File: config.mk
export PLATFORM = asap7
export DESIGN_NAME = ysyx22041405_mdu
export DESIGN_NICKNAME = d
export VERILOG_FILES = /design/src/rtl/ysyx22041405_mdu_pkg.sv /design/src/rtl/ysyx22041405_mdu_iter.sv /design/src/rtl/ysyx22041405_mdu.sv
export SDC_FILE = /design/constraint.sdc
export NUM_CORES = 1
export LEC_CHECK = 0
export ABC_AREA = 1
export BUFFER_PORTS_ARGS = -buffer_cell BUFx2_ASAP7_75t_R
export CAP_MARGIN = 20
export CORE_ASPECT_RATIO = 2
export CORE_MARGIN = 1.5
export CORE_UTILIZATION = 60
export CORNER = BC
export DETAILED_ROUTE_END_ITERATION = 6
export GPL_ROUTABILITY_DRIVEN = 0
export PLACE_DENSITY = 0.8
export SYNTH_ARGS = -nofsm -noshare
export SYNTH_HDL_FRONTEND = slang
export SYNTH_HIERARCHICAL = 1
export SYNTH_MINIMUM_KEEP_SIZE = 0
export SYNTH_SLANG_ARGS = --single-unit
File: constraint.sdc
# times in ps, capacitances in fF
create_clock -name clk -period 723 [get_ports clk]
set_input_delay 0 -clock clk [delete_from_list [all_inputs] [get_ports clk]]
set_output_delay 0 -clock clk [all_outputs]
set_load 0.5 [all_outputs]
File: src/rtl/ysyx22041405_mdu_pkg.sv
// Shared definitions for the multiply/divide unit: op codes, FSM states,
// iteration step mode and the most-negative-value helper.
package ysyx22041405_mdu_pkg;

   // RV M-extension funct3 encodings
   typedef enum logic [2:0] {
      MDU_MUL    = 3'b000,
      MDU_MULH   = 3'b001,
      MDU_MULHSU = 3'b010,
      MDU_MULHU  = 3'b011,
      MDU_DIV    = 3'b100,
      MDU_DIVU   = 3'b101,
      MDU_REM    = 3'b110,
      MDU_REMU   = 3'b111
   } mdu_op_e;

   typedef enum logic [1:0] {
      ST_IDLE = 2'd0,
      ST_CALC = 2'd1,
      ST_DONE = 2'd2
   } mdu_state_e;

   typedef enum logic {
      ITER_MUL = 1'b0,
      ITER_DIV = 1'b1
   } iter_mode_e;

   localparam int MAX_WIDTH = 128;

   // Most negative two's-complement value of the given width, zero-extended
   function automatic logic [MAX_WIDTH-1:0] INT_MIN(input int width);
      logic [MAX_WIDTH-1:0] v;
      v = '0;
      v[width-1] = 1'b1;
      return v;
   endfunction

endpackage

File: src/rtl/ysyx22041405_mdu_iter.sv
// One iteration of the shift-add multiplier or the restoring divider.
// Accumulator layout is {hi, lo}:
//   multiply: hi = partial product, lo = remaining multiplier bits (LSB first)
//   divide:   hi = partial remainder, lo = dividend bits shifting into quotient
module ysyx22041405_mdu_iter
   import ysyx22041405_mdu_pkg::*;
#(
   parameter int WIDTH = 32
) (
   input  logic [2*WIDTH-1:0] acc_i,
   input  logic [WIDTH-1:0]   operand_i,
   input  iter_mode_e         mode_i,
   output logic [2*WIDTH-1:0] acc_o
);

   logic [WIDTH-1:0] hi;
   logic [WIDTH-1:0] lo;
   logic [WIDTH:0]   sum;
   logic [WIDTH:0]   part;
   logic [WIDTH:0]   diff;

   // Single shift-add or trial-subtract step; diff[WIDTH] acts as the borrow
   always_comb begin
      hi   = acc_i[2*WIDTH-1:WIDTH];
      lo   = acc_i[WIDTH-1:0];
      sum  = {1'b0, hi} + (lo[0] ? {1'b0, operand_i} : '0);
      part = {hi, lo[WIDTH-1]};
      diff = part - {1'b0, operand_i};
      if (mode_i == ITER_MUL) begin
         acc_o = {sum, lo[WIDTH-1:1]};
      end else if (!diff[WIDTH]) begin
         acc_o = {diff[WIDTH-1:0], lo[WIDTH-2:0], 1'b1};
      end else begin
         acc_o = {part[WIDTH-1:0], lo[WIDTH-2:0], 1'b0};
      end
   end

endmodule

File: src/rtl/ysyx22041405_mdu.sv
// Iterative multiply/divide unit with valid/ready request and response.
// Operands are converted to magnitudes on accept; sign correction is applied
// once when the final result is written.
module ysyx22041405_mdu
   import ysyx22041405_mdu_pkg::*;
#(
   parameter  int WIDTH = 32,
   localparam int CNT_W = $clog2(WIDTH) + 1
) (
   input  logic             clk,
   input  logic             rst_n,
   input  logic             flush,
   input  logic             in_valid,
   output logic             in_ready,
   input  logic [2:0]       in_op,
   input  logic [WIDTH-1:0] src1,
   input  logic [WIDTH-1:0] src2,
   output logic             out_valid,
   input  logic             out_ready,
   output logic [WIDTH-1:0] result
);

   localparam logic [WIDTH-1:0] INT_MIN_W = WIDTH'(INT_MIN(WIDTH));
   localparam logic [CNT_W-1:0] LAST_ITER = CNT_W'(WIDTH - 1);

   mdu_state_e         state_q, state_d;
   logic [CNT_W-1:0]   cnt_q, cnt_d;
   logic [2*WIDTH-1:0] acc_q, acc_d;
   logic [WIDTH-1:0]   opnd_q, opnd_d;
   mdu_op_e            op_q, op_d;
   logic               neg_res_q, neg_res_d;
   logic               neg_rem_q, neg_rem_d;
   logic [WIDTH-1:0]   result_q, result_d;

   mdu_op_e            op_in;
   logic               fire;
   logic               sgn1, sgn2, neg1, neg2;
   logic [WIDTH-1:0]   abs1, abs2;
   logic               div_zero, div_ovf;
   logic [WIDTH-1:0]   special_res;

   iter_mode_e         iter_mode;
   logic [2*WIDTH-1:0] acc_nxt;
   logic [2*WIDTH-1:0] prod_s;
   logic [WIDTH-1:0]   quo_mag, rem_mag;
   logic [WIDTH-1:0]   calc_res;

   assign in_ready  = (state_q == ST_IDLE);
   assign out_valid = (state_q == ST_DONE);
   assign result    = result_q;
   assign fire      = in_valid & in_ready & ~flush;
   assign iter_mode = op_q[2] ? ITER_DIV : ITER_MUL;

   ysyx22041405_mdu_iter #(.WIDTH(WIDTH)) u_iter (
      .acc_i     (acc_q),
      .operand_i (opnd_q),
      .mode_i    (iter_mode),
      .acc_o     (acc_nxt)
   );

   // Request decode: operand signedness, magnitudes and early-out cases
   always_comb begin
      op_in       = mdu_op_e'(in_op);
      sgn1        = (op_in == MDU_MULH) || (op_in == MDU_MULHSU) ||
                    (op_in == MDU_DIV)  || (op_in == MDU_REM);
      sgn2        = (op_in == MDU_MULH) || (op_in == MDU_DIV) || (op_in == MDU_REM);
      neg1        = sgn1 & src1[WIDTH-1];
      neg2        = sgn2 & src2[WIDTH-1];
      abs1        = neg1 ? -src1 : src1;
      abs2        = neg2 ? -src2 : src2;
      div_zero    = in_op[2] && (src2 == '0);
      div_ovf     = ((op_in == MDU_DIV) || (op_in == MDU_REM)) &&
                    (src1 == INT_MIN_W) && (src2 == '1);
      special_res = '0;
      if (div_zero) begin
         special_res = ((op_in == MDU_DIV) || (op_in == MDU_DIVU)) ? '1 : src1;
      end else if (div_ovf) begin
         special_res = (op_in == MDU_DIV) ? src1 : '0;
      end
   end

   // Final result from the last iteration's accumulator with sign correction
   always_comb begin
      prod_s   = neg_res_q ? -acc_nxt : acc_nxt;
      quo_mag  = acc_nxt[WIDTH-1:0];
      rem_mag  = acc_nxt[2*WIDTH-1:WIDTH];
      calc_res = '0;
      unique case (op_q)
         MDU_MUL:                        calc_res = prod_s[WIDTH-1:0];
         MDU_MULH, MDU_MULHSU, MDU_MULHU: calc_res = prod_s[2*WIDTH-1:WIDTH];
         MDU_DIV, MDU_DIVU:              calc_res = neg_res_q ? -quo_mag : quo_mag;
         MDU_REM, MDU_REMU:              calc_res = neg_rem_q ? -rem_mag : rem_mag;
         default:                        calc_res = '0;
      endcase
   end

   // FSM next state and datapath updates; flush overrides every transition
   always_comb begin
      state_d   = state_q;
      cnt_d     = cnt_q;
      acc_d     = acc_q;
      opnd_d    = opnd_q;
      op_d      = op_q;
      neg_res_d = neg_res_q;
      neg_rem_d = neg_rem_q;
      result_d  = result_q;
      unique case (state_q)
         ST_IDLE: begin
            if (fire) begin
               op_d      = op_in;
               neg_res_d = neg1 ^ neg2;
               neg_rem_d = neg1;
               acc_d     = {{WIDTH{1'b0}}, abs1};
               opnd_d    = abs2;
               cnt_d     = '0;
               if (div_zero || div_ovf) begin
                  result_d = special_res;
                  state_d  = ST_DONE;
               end else begin
                  state_d  = ST_CALC;
               end
            end
         end
         ST_CALC: begin
            acc_d = acc_nxt;
            cnt_d = cnt_q + CNT_W'(1);
            if (cnt_q == LAST_ITER) begin
               result_d = calc_res;
               state_d  = ST_DONE;
            end
         end
         ST_DONE: begin
            if (out_ready) begin
               state_d = ST_IDLE;
            end
         end
         default: state_d = ST_IDLE;
      endcase
      if (flush) begin
         state_d = ST_IDLE;
      end
   end

   // State and datapath registers with synchronous active-low reset
   always_ff @(posedge clk) begin
      if (!rst_n) begin
         state_q   <= ST_IDLE;
         cnt_q     <= '0;
         acc_q     <= '0;
         opnd_q    <= '0;
         op_q      <= MDU_MUL;
         neg_res_q <= 1'b0;
         neg_rem_q <= 1'b0;
         result_q  <= '0;
      end else begin
         state_q   <= state_d;
         cnt_q     <= cnt_d;
         acc_q     <= acc_d;
         opnd_q    <= opnd_d;
         op_q      <= op_d;
         neg_res_q <= neg_res_d;
         neg_rem_q <= neg_rem_d;
         result_q  <= result_d;
      end
   end

endmodule

# Yosys cells after proc, flatten, opt, wreduce, memory -nomap -nowiden
# Index checks and enable logic that the tools add are counted.
# Widths: inputs -> output; s select.
[op_classes] n_reduce_logical=23 mux=27 addsub=8 bitwise=7 n_eq_ne=21
[ops] op="$mux 32" count=12
[ops] op="$mux 64" count=4
[ops] op="$neg 32->32" count=4
[ops] op="$pmux 32 s4" count=1
[ops] op="$pmux 64 s2" count=1
[ops] op="$eq 32x32->1 const B" count=2
[ops] op="$neg 64->64" count=1
[ops] op="$pmux 32 s2" count=1
[ops] op="$add 32x33->33" count=1
[ops] op="$sub 33x32->33" count=1
[ops] op="$logic_not 32->1" count=1
[ops] op="$eq 3x3->1 const B" count=7
[ops] op="$pmux 6 s2" count=1
[ops] op="$eq 3x2->1 const B" count=3
[ops] op="$logic_or 1x1->1" count=8
[ops] op="$mux 2" count=4
[ops] op="$add 6x1->6 const B" count=1
[ops] op="$eq 3x1->1 const B" count=2
[ops] op="$eq 6x5->1 const B" count=1
[ops] op="$mux 6" count=1
[ops] op="$ne 2x1->1 const B" count=3
[ops] op="$pmux 2 s3" count=1
[ops] op="$reduce_or 2->1" count=3
[ops] op="$and 1x1->1" count=4
[ops] op="other kinds (14)" count=18
[totals] word_cells=94 in_bits=72 ff_bits=141

# Depth between registers and ports, before layout
# Gate-level depths: netlist of run 1.
[depth] depth_word=9 depth_mapped=28

# By module
# The synthesis of run 1 kept the hierarchy.
[modules_own_cells] mod="ysyx22041405_mdu" n_inst=1 area_per_inst_um2=197.967 seq_area_each_um2=41.116 cells_each=1825
[modules_own_cells] mod="ysyx22041405_mdu_iter" n_inst=1 area_per_inst_um2=123.011 seq_area_each_um2=0.000 cells_each=1253

# Worst setup path after synthesis of run 1
# No wires, ideal clock.
[synth_path] path_type="register -> register" start="register acc_q[32]" end="register result_q[20], in the netlist result[20]" arrival_ps=438.2 period_less_slack_ps=449.6 setup_time_ps=11.4 slack_ps=273.4 stages_incl_launch_ff=29 t_required_ps=711.6 path_cell_list="DFFHQNx1 INVx1 BUFx2 INVx1 FAx1 INVx1 NOR2x1 OAI21x1 OAI21x1 NAND2x1 AOI21x1 OAI21x1 NAND2x2 BUFx6f NOR2x1 OAI21x1 BUFx3 NOR2x2 NAND2x1 NOR2x2 NAND2x2 INVx1 AOI21x1 AND2x2 OAI21x1 NOR2x1 NAND2x1 NAND2x1 AOI21x1"
[synth_between] elab_chain_len=8 word_cells_on_any_way=13
[synth_lines] element="from (decl)" line_no="ysyx22041405_mdu.sv:28" source="logic [2*WIDTH-1:0] acc_q, acc_d;"
[synth_lines] element="from (signal assigned)" line_no="ysyx22041405_mdu.sv:149" source="acc_q <= '0;"
[synth_lines] element="from (signal assigned)" line_no="ysyx22041405_mdu.sv:158" source="acc_q <= acc_d;"
[synth_lines] element="$sub 33x32->33" line_no="ysyx22041405_mdu_iter.sv:28" source="diff = part - {1'b0, operand_i};"
[synth_lines] element="$mux 64" line_no="ysyx22041405_mdu_iter.sv:31" source="end else if (!diff[WIDTH]) begin"
[synth_lines] element="$mux 64 *" line_no="ysyx22041405_mdu_iter.sv:29" source="if (mode_i == ITER_MUL) begin"
[synth_lines] element="via acc_nxt[33]" line_no="ysyx22041405_mdu.sv:43" source="logic [2*WIDTH-1:0] acc_nxt;"
[synth_lines] element="$neg 64->64 / $neg 32->32 (equally long branches)" line_no="ysyx22041405_mdu.sv:84, ysyx22041405_mdu.sv:92"
[synth_lines] element="$mux 64 / $mux 32 (equally long branches)" line_no="ysyx22041405_mdu.sv:84, ysyx22041405_mdu.sv:92"
[synth_lines] element="$pmux 32 s4 *" line_no="ysyx22041405_mdu.sv:88" source="unique case (op_q)"
[synth_lines] element="$mux 32 *" line_no="ysyx22041405_mdu.sv:127" source="if (cnt_q == LAST_ITER) begin"
[synth_lines] element="$pmux 32 s2 *" line_no="ysyx22041405_mdu.sv:107" source="unique case (state_q)"
[synth_lines] element="to (signal assigned)" line_no="ysyx22041405_mdu.sv:163" source="result_q <= result_d;"
[synth_lines] element="to (decl)" line_no="ysyx22041405_mdu.sv:33" source="logic [WIDTH-1:0] result_q, result_d;"
# Mark *: on every way through the listed nets, which the timed path passes. The rest lies on a longest branch. The select of a mux whose other input is x is not followed.
# A chain may end at the register's enable or synchronous reset.

# Worst setup path after layout of run 1
[layout_path] start="register acc_q[0]" end="register result_q[24], in the netlist result[24]"
[layout_between] elab_chain_len=8 word_cells_on_any_way=13
[layout_lines] element="$mux 32 *" line_no="ysyx22041405_mdu_iter.sv:26" source="sum = {1'b0, hi} + (lo[0] ? {1'b0, operand_i} : '0);"
[layout_lines] element="$add 32x33->33 *" line_no="ysyx22041405_mdu_iter.sv:26"
[layout_lines] element="$mux 64 *" line_no="ysyx22041405_mdu_iter.sv:29"
[layout_lines] element="via acc_nxt[47]" line_no="ysyx22041405_mdu.sv:43"
[layout_lines] element="$neg 64->64 / $neg 32->32 (equally long branches)" line_no="ysyx22041405_mdu.sv:84, ysyx22041405_mdu.sv:92"
[layout_lines] element="$mux 64 / $mux 32 (equally long branches)" line_no="ysyx22041405_mdu.sv:84, ysyx22041405_mdu.sv:92"
[layout_lines] element="$pmux 32 s4 *" line_no="ysyx22041405_mdu.sv:88"
[layout_lines] element="$mux 32 *" line_no="ysyx22041405_mdu.sv:127"
[layout_lines] element="$pmux 32 s2 *" line_no="ysyx22041405_mdu.sv:107"
# Marked as above.

==> reports/qor.txt, run 1 <==
Ratio of cells with drive above 1 in the final layout: 28.07%
Dpl hpwl: 7889 um
Crit path from: acc_q[0]
Worst R2R End: result[24]
Vias in the first global route: 26544
Later-pin clock latency in the skew report: 65 ps
Crit path to: result[24]
Synth area leader: DFFHQNx1
Final worst path period share: 80.17%
Crit Path Class: reg2reg
Slew Limit Fails: 0
Die width: 19.35 um
TritonCTS Buffers: 17
Peak Freq: 1725 MHz
Setup_tns: 0 ps
Status: finished clean
# setup viols final: 0
Largest net degree at the start of global routing: 95
Placeable Area: 528.4 um^2
Worst path most repeated cell: OAI21x1
IO Pins: 106
Cell area after synthesis: 321.0 um^2
Arrival @ worst endpoint: 628 ps
Asr flop ratio synth: 0%
Clk sinks: 141
DRC: 0
Mapped Cells: 3078
Main area contributors after synthesis: DFFHQNx1 13%, NAND2x1 12%, NOR2x1 11%
Worst setup slack after layout: 143.4 ps
Resize count post-CTS: 0
# Post-CTS Setup Buffers: 0
CP max stage delay: 68 ps
Crit path max-delay family: simple AND/OR/NAND/NOR gates
WL/cell: 2.833 um
Power per standard cell area: 4030 mW/mm^2
Max transition margin: 24.32%
Top_reg_cell synth: DFFHQNx1
Nets: 3353
Peak supply drop: 0.002779 V
Register area share after synthesis: 12.81%
Max-Cap Viols: 0
Cell Area, Placed: 323.1 um^2
Hold crit path type: in2reg
CTS tree: done
CP bufs+invs: 3
Startpoint type of the worst setup path: flop
RSZ-0062 raised after global routing: no
Hold_buf cts: 228
R2R Path Start: acc_q[0]
Die area: 691.1 um^2
R2R setup slack: 143 ps
Max clock buf depth: 2
Iteration-0 DRC Markers: 450
First-pass GRT wire length: 14510 um
Finished Cell Area: 347.2 um^2
Number of library cell types mapped by synthesis: 43
Worst Reg2Reg Path Length in Cells: 23
Least-Margin Pin Slew: 242.2 ps
Yosys Warn Count: 33
PortBufs: 105
H-tree depth: 4
Num rows: 120
DR vias: 27679
Antenna-violating nets left: 0
Area Growth Syn to Fin: 8.172%
Clock slew seen by the registers of the worst setup and hold paths: 12 ps
CP Depth: 23
Total track usage: 17.17%
Synth Register Bits: 141
Critical Path End Type: flop
Total global routing overflow: 0
Worst slack, placed: 160.3 ps
Die Height: 35.71 um
Final Critical Period: 579.6 ps
Worst path required time: 771 ps
Top cell type's share of synthesized area: 12.81%
Crit path max fanout: 41
CP max-delay cell: NAND3x1
Skew final: 7.818 ps
Cell chain of the critical path: INVx2, NAND3x1, FAx1, INVx1, NOR3x1, AOI21x1, NOR3x1, OAI21x1, INVx1, NOR3x1, OAI21x1, OAI21x1, NOR2x1, NAND2x1, NOR2x1, NAND2x1, OAI21x1, XOR2x2, OAI21x1, NOR2x1, NAND2x1, NAND2x1, AOI21x1
Total wire length: 10010 um
Post-Synthesis Net Count: 3152
Root Buffer: BUFx8
N_diodes: 0
Vias per cell: 7.837
DR pass1 iterations: 6
Initial core utilization: 60.75%
Final Hold Viols: 0
Leak: 241.6 nW
Syn avg cell area: 0.1043 um^2
synthesized netlist by cell type, types with 2 or more instances:
| cell type | number |
|---|---|
| BUFx2 | 114 |
| OA211x2 | 4 |
| OA21x2 | 124 |
| OR4x1 | 3 |
| INVx2 | 8 |
| BUFx5 | 2 |
| AOI22x1 | 14 |
| AO21x1 | 203 |
| OAI22x1 | 3 |
| AOI21x1 | 278 |
| NAND3x1 | 27 |
| FAx1 | 2 |
| AND2x2 | 133 |
| NOR3x1 | 13 |
| AND4x1 | 11 |
| INVx1 | 450 |
| AOI211x1 | 7 |
| AO32x1 | 33 |
| NOR2x1 | 413 |
| BUFx3 | 25 |
| MAJx2 | 4 |
| NOR2x2 | 20 |
| OR2x2 | 13 |
| BUFx4f | 8 |
| AO221x1 | 2 |
| DFFHQNx1 | 141 |
| NAND2x1 | 429 |
| AND3x1 | 47 |
| OAI21x1 | 289 |
| XOR2x2 | 157 |
| NAND2x2 | 17 |
| NAND3x2 | 2 |
| AOI221x1 | 2 |
| OR3x1 | 5 |
| XNOR2x2 | 53 |
| BUFx6f | 15 |
flip-flops by register name, summed over array words and instances (netlist names):
signal,flops
cnt_q,6
opnd_q,32
neg_res_q,1
op_q,3
state_q,2
result,32
neg_rem_q,1
acc_q,64
cell type report:
class,count,area (um^2)
Fill cell,2690,181.2
Multi-Input combinational cell,2312,245.5
Tap cell,240,6.998
Sequential cell,141,41.12
Timing Repair Buffer,348,25.85
Clock buffer,21,5.847
Inverter,459,20.30
Clock inverter,11,1.618
how the worst min path moves through the flow:
stage / to / cells after the start / startpoint / slack (ps)
after floorplan: opnd_q[29] / 2 / src2[29] / 4
after global placement: op_q[0] / 2 / in_op[0] / 20
after detailed placement: op_q[0] / 2 / in_op[0] / 21
after CTS: opnd_q[11] / 5 / src2[11] / 0.3
after global routing: acc_q[5] / 5 / src1[5] / 0.6
final: acc_q[5] / 5 / src1[5] / 3
metal layers:
metal	routed length, um	vias to the layer above	share of wire, %	global-route usage (%)
M2	2267	14737	23	24.42
M4	676	636	6.8	2.230
M5	1373	28	14	14.33
M7	82	-	0.82	1.487
M1	-	10209	-	-
M3	5596	2049	56	40.59
M6	9	20	0.090	0.08191
tightest hold or removal path, cell delays in order:
cell	delay (ps)
BUFx2	10
BUFx2	17
XOR2x2	20
OA21x2	15
OA21x2	16
metrics by stage:
stage / hold WS, ps / instances / total power [mW] / util, %
final: 2.860 / 3532 / 1.399 / 65.71
after global routing: 0.5726 / 3532 / 1.423 / 65.71
after CTS: 0.3344 / 3532 / 1.387 / 65.71
after detailed placement: 20.57 / 3272 / 0.9516 / 61.15
after global placement: 20.30 / 3271 / 0.9464 / 61.11
after floorplan: 4.283 / 3078 / 0.8669 / -
report_power, final:
part / leakage, nW / switching, mW / total, mW / internal [mW]
clock: 6.80 / 0.167 / 0.409 / 0.242
combinational: 212 / 0.417 / 0.672 / 0.255
sequential: 23.1 / 0.00692 / 0.318 / 0.311
cell usage in the layout (no fill, tap or decap), drive strengths merged, types with 7 or more instances in the layout:
cell	synthesis	layout
INV	459	468
NAND2	446	446
NOR2	433	433
BUF	166	369
OAI21	289	289
AOI21	278	278
AO21	203	203
XOR2	157	157
DFFHQN	141	141
AND2	133	133
OA21	124	124
XNOR2	53	53
AND3	48	48
AO32	33	33
NAND3	29	29
AOI22	14	14
NOR3	14	14
OR2	13	13
AND4	11	11
AOI211	7	7
logic make-up (layout without fill, tap and decap cells):
group	count (synthesis)	after routing	share of synthesized area, %
and+or+nand+nor	1136	1136	32.84
adders and majority gates	6	6	0.2907
DFF	141	141	12.81
xor gates and xnor gates	210	210	10.49
buffers and inverters	625	839	10.73
AOI/OAI and AO/OA	960	960	32.84
Note: power is estimated with default switching activity, not from simulation.
==> run 2, diff against run 1 <==
--- a/config.mk
+++ b/config.mk
@@ -10,11 +10,11 @@
 export CAP_MARGIN = 20
 export CORE_ASPECT_RATIO = 2
 export CORE_MARGIN = 1.5
-export CORE_UTILIZATION = 60
+export CORE_UTILIZATION = 58
 export CORNER = BC
 export DETAILED_ROUTE_END_ITERATION = 6
 export GPL_ROUTABILITY_DRIVEN = 0
-export PLACE_DENSITY = 0.8
+export PLACE_DENSITY = 0.81
 export SYNTH_ARGS = -nofsm -noshare
 export SYNTH_HDL_FRONTEND = slang
 export SYNTH_HIERARCHICAL = 1
==> constraint.sdc (replaced) <==
# times in ps, capacitances in fF
create_clock -name clk -period 476 [get_ports clk]
set_input_delay 0 -clock clk [delete_from_list [all_inputs] [get_ports clk]]
set_output_delay 0 -clock clk [all_outputs]
set_load 0.5 [all_outputs]
==> run 2 against run 1 <==
Compared with the run above:
- fmax rose by 22%
- cell count rose by 4.4%
- sequential cell count did not move
==> reports/qor.txt, run 2 (same netlist as run 1, synthesis figures left out) <==
Status: finished clean (unchanged)
Critical Path End Type: flop (unchanged)
Total global routing overflow: 0 (unchanged)
Vias in the first global route: 27264 (was 26544)
Total track usage: 17.07% (was 17.17%)
Worst slack, placed: 6.033 ps (was 160.3 ps)
Clock slew seen by the registers of the worst setup and hold paths: 12 ps (about the same)
Most flops, register: acc_q (unchanged)
First-pass GRT wire length: 14870 um (was 14510 um)
Iteration-0 DRC Markers: 430 (was 450)
Later-pin clock latency in the skew report: 65 ps (about the same)
Peak Freq: 2109 MHz (was 1725 MHz)
R2R setup slack: 2 ps (was 143 ps)
WL/cell: 2.818 um (was 2.833 um)
Dpl hpwl: 8306 um (was 7889 um)
Final worst path period share: 99.62% (was 80.17%)
DR pass1 iterations: 5 (was 6)
Final Power: 2.226 mW (was 1.399 mW)
Num rows: 122 (was 120)
Most frequent cells in the layout: 442 x INVx1, 421 x NAND2x1, 411 x NOR2x1 (was 445 x INVx1, 429 x NAND2x1, 412 x NOR2x1)
Area Growth Syn to Fin: 13.29% (was 8.172%)
M3 GRT Util: 40.65% (was 40.59%)
# setup viols final: 0 (unchanged)
N_diodes: 0 (unchanged)
CTS tree: done (unchanged)
Die area: 712.1 um^2 (was 691.1 um^2)
Worst path required time: 524 ps (was 771 ps)
M4 Use GR: 2.351% (was 2.230%)
Slew Limit Fails: 0 (unchanged)
Commonest non-fill, non-tap cell in the layout: INVx1 (unchanged)
Largest net degree at the start of global routing: 100 (was 95)
R2R Path Start: opnd_q[9] (was acc_q[0])
Final Hold Viols: 0 (unchanged)
Worst Reg2Reg Path Length in Cells: 24 (was 23)
GRT Max-Usage Layer: M3 (unchanged)
Final Critical Period: 474.2 ps (was 579.6 ps)
Initial core utilization: 58.78% (was 60.75%)
Max transition margin: 28.38% (was 24.32%)
Antenna-violating nets left: 0 (unchanged)
Max-Cap Viols: 0 (unchanged)
Leak: 259.9 nW (was 241.6 nW)
GRT M2 Usage: 23.75% (was 24.42%)
IO Pins: 106 (unchanged)
Least-Margin Pin Slew: 229.2 ps (was 242.2 ps)
Die Height: 36.27 um (was 35.71 um)
Crit Path Class: reg2reg (unchanged)
Largest register FFs: 64 (unchanged)
Arrival @ worst endpoint: 523 ps (was 628 ps)
Startpoint type of the worst setup path: flop (unchanged)
H-tree depth: 4 (unchanged)
Crit path from: opnd_q[9] (was acc_q[0])
PortBufs: 105 (unchanged)
Die width: 19.63 um (was 19.35 um)
Ratio of cells with drive above 1 in the final layout: 31.63% (was 28.07%)
Peak supply drop: 0.003837 V (was 0.002779 V)
Fill cells: 2565 (was 2690)
Power per standard cell area: 6121 mW/mm^2 (was 4030 mW/mm^2)
Hold path start: src1[25] (was src1[5])
TritonCTS Buffers: 17 (unchanged)
DR vias: 28695 (was 27679)
Worst setup slack after layout: 1.785 ps (was 143.4 ps)
DRC: 0 (unchanged)
Worst R2R End: result[31] (was result[24])
Placeable Area: 546.1 um^2 (was 528.4 um^2)
Total wire length: 10390 um (was 10010 um)
Clk sinks: 141 (unchanged)
Root Buffer: BUFx8 (unchanged)
Max clock buf depth: 2 (unchanged)
Hold crit path type: in2reg (unchanged)
Nets: 3504 (was 3353)
Vias per cell: 7.783 (was 7.837)
Crit path to: result[31] (was result[24])
Crit path max fanout: 7 (was 41)
Skew final: 8.420 ps (was 7.818 ps)
==> run 2: critical path, cell delays in order (launching register included) <==
cell and delay [ps]:
DFFHQNx1 34, INVx1 26, XNOR2x2 37, NAND2x1 15, NOR2x1 15, NAND2x1 15, AOI21x1 13, OAI21x1 16
NAND2x1 9, XOR2x2 38, BUFx6f 21, NOR2x1 9, OAI21x1 17, NOR2x1 21, NAND2x1 22, NOR2x1 20
BUFx3 20, NAND2x1 11, OAI21x1 10, AND2x2 23, NOR2x1 9, NOR2x1 9, AOI21x1 13, OAI21x1 11
AOI21x1 11
==> run 2: what timing repair did <==
action,in CTS,in global routing
gates resized for setup,1,16
pin swaps,0,45
endpoints found under the setup margin,1,25
endpoints found under the hold margin,107,0
hold buffers,219,0
setup buffers,0,42
==> run 2: power breakdown <==
part	total, mW	internal (mW)	switching [mW]
combinational	1.08	0.425	0.652
sequential	0.482	0.473	0.00939
clock	0.667	0.405	0.262
==> run 2: through the flow <==
step / std cells / area, um^2 / util [%] / TNS [ps] / hold WS, ps
after CTS: 3644 / 358.9 / 65.73 / 0 / 0.1564
final: 3687 / 363.6 / 66.59 / 0 / 3.297
after floorplan: 3078 / 321.0 / - / 0 / 4.283
after detailed placement: 3393 / 334.0 / 61.16 / 0 / 21.82
after global routing: 3687 / 363.6 / 66.59 / -5.113 / 2.274
after global placement: 3393 / 334.0 / 61.16 / 0 / 21.41
==> run 2: area by class of cell <==
| class | instances | area (um^2) | share of cell area [%] |
|---|---|---|---|
| multi-input cells | 2312 | 246.2 | 67.69 |
| flip-flops and latches | 141 | 41.12 | 11.31 |
| repair buffers | 499 | 40.04 | 11.01 |
| inverters | 459 | 20.35 | 5.597 |
| well taps | 244 | 7.115 | 1.957 |
| clock buffers | 21 | 6.328 | 1.740 |
| clock inverters | 11 | 2.537 | 0.6976 |
==> run 2: worst min-delay path by stage <==
stage | to | slack (ps) | cells past startpoint
after global placement | op_q[0] | 21 | 2
after CTS | acc_q[15] | 0.2 | 7
after floorplan | opnd_q[29] | 4 | 2
after global routing | opnd_q[7] | 2 | 5
after detailed placement | op_q[0] | 22 | 2
final | result[25] | 3 | 6
==> run 2: routing by layer <==
layer  vias to the layer above  wire [um]  part of all wire [%]
M7                           -        132                   1.3
M6                          24         10                 0.096
M5                          26       1359                    13
M4                         663        807                   7.8
M3                        2380       5795                    56
M2                       15092       2284                    22
M1                       10510          -                     -
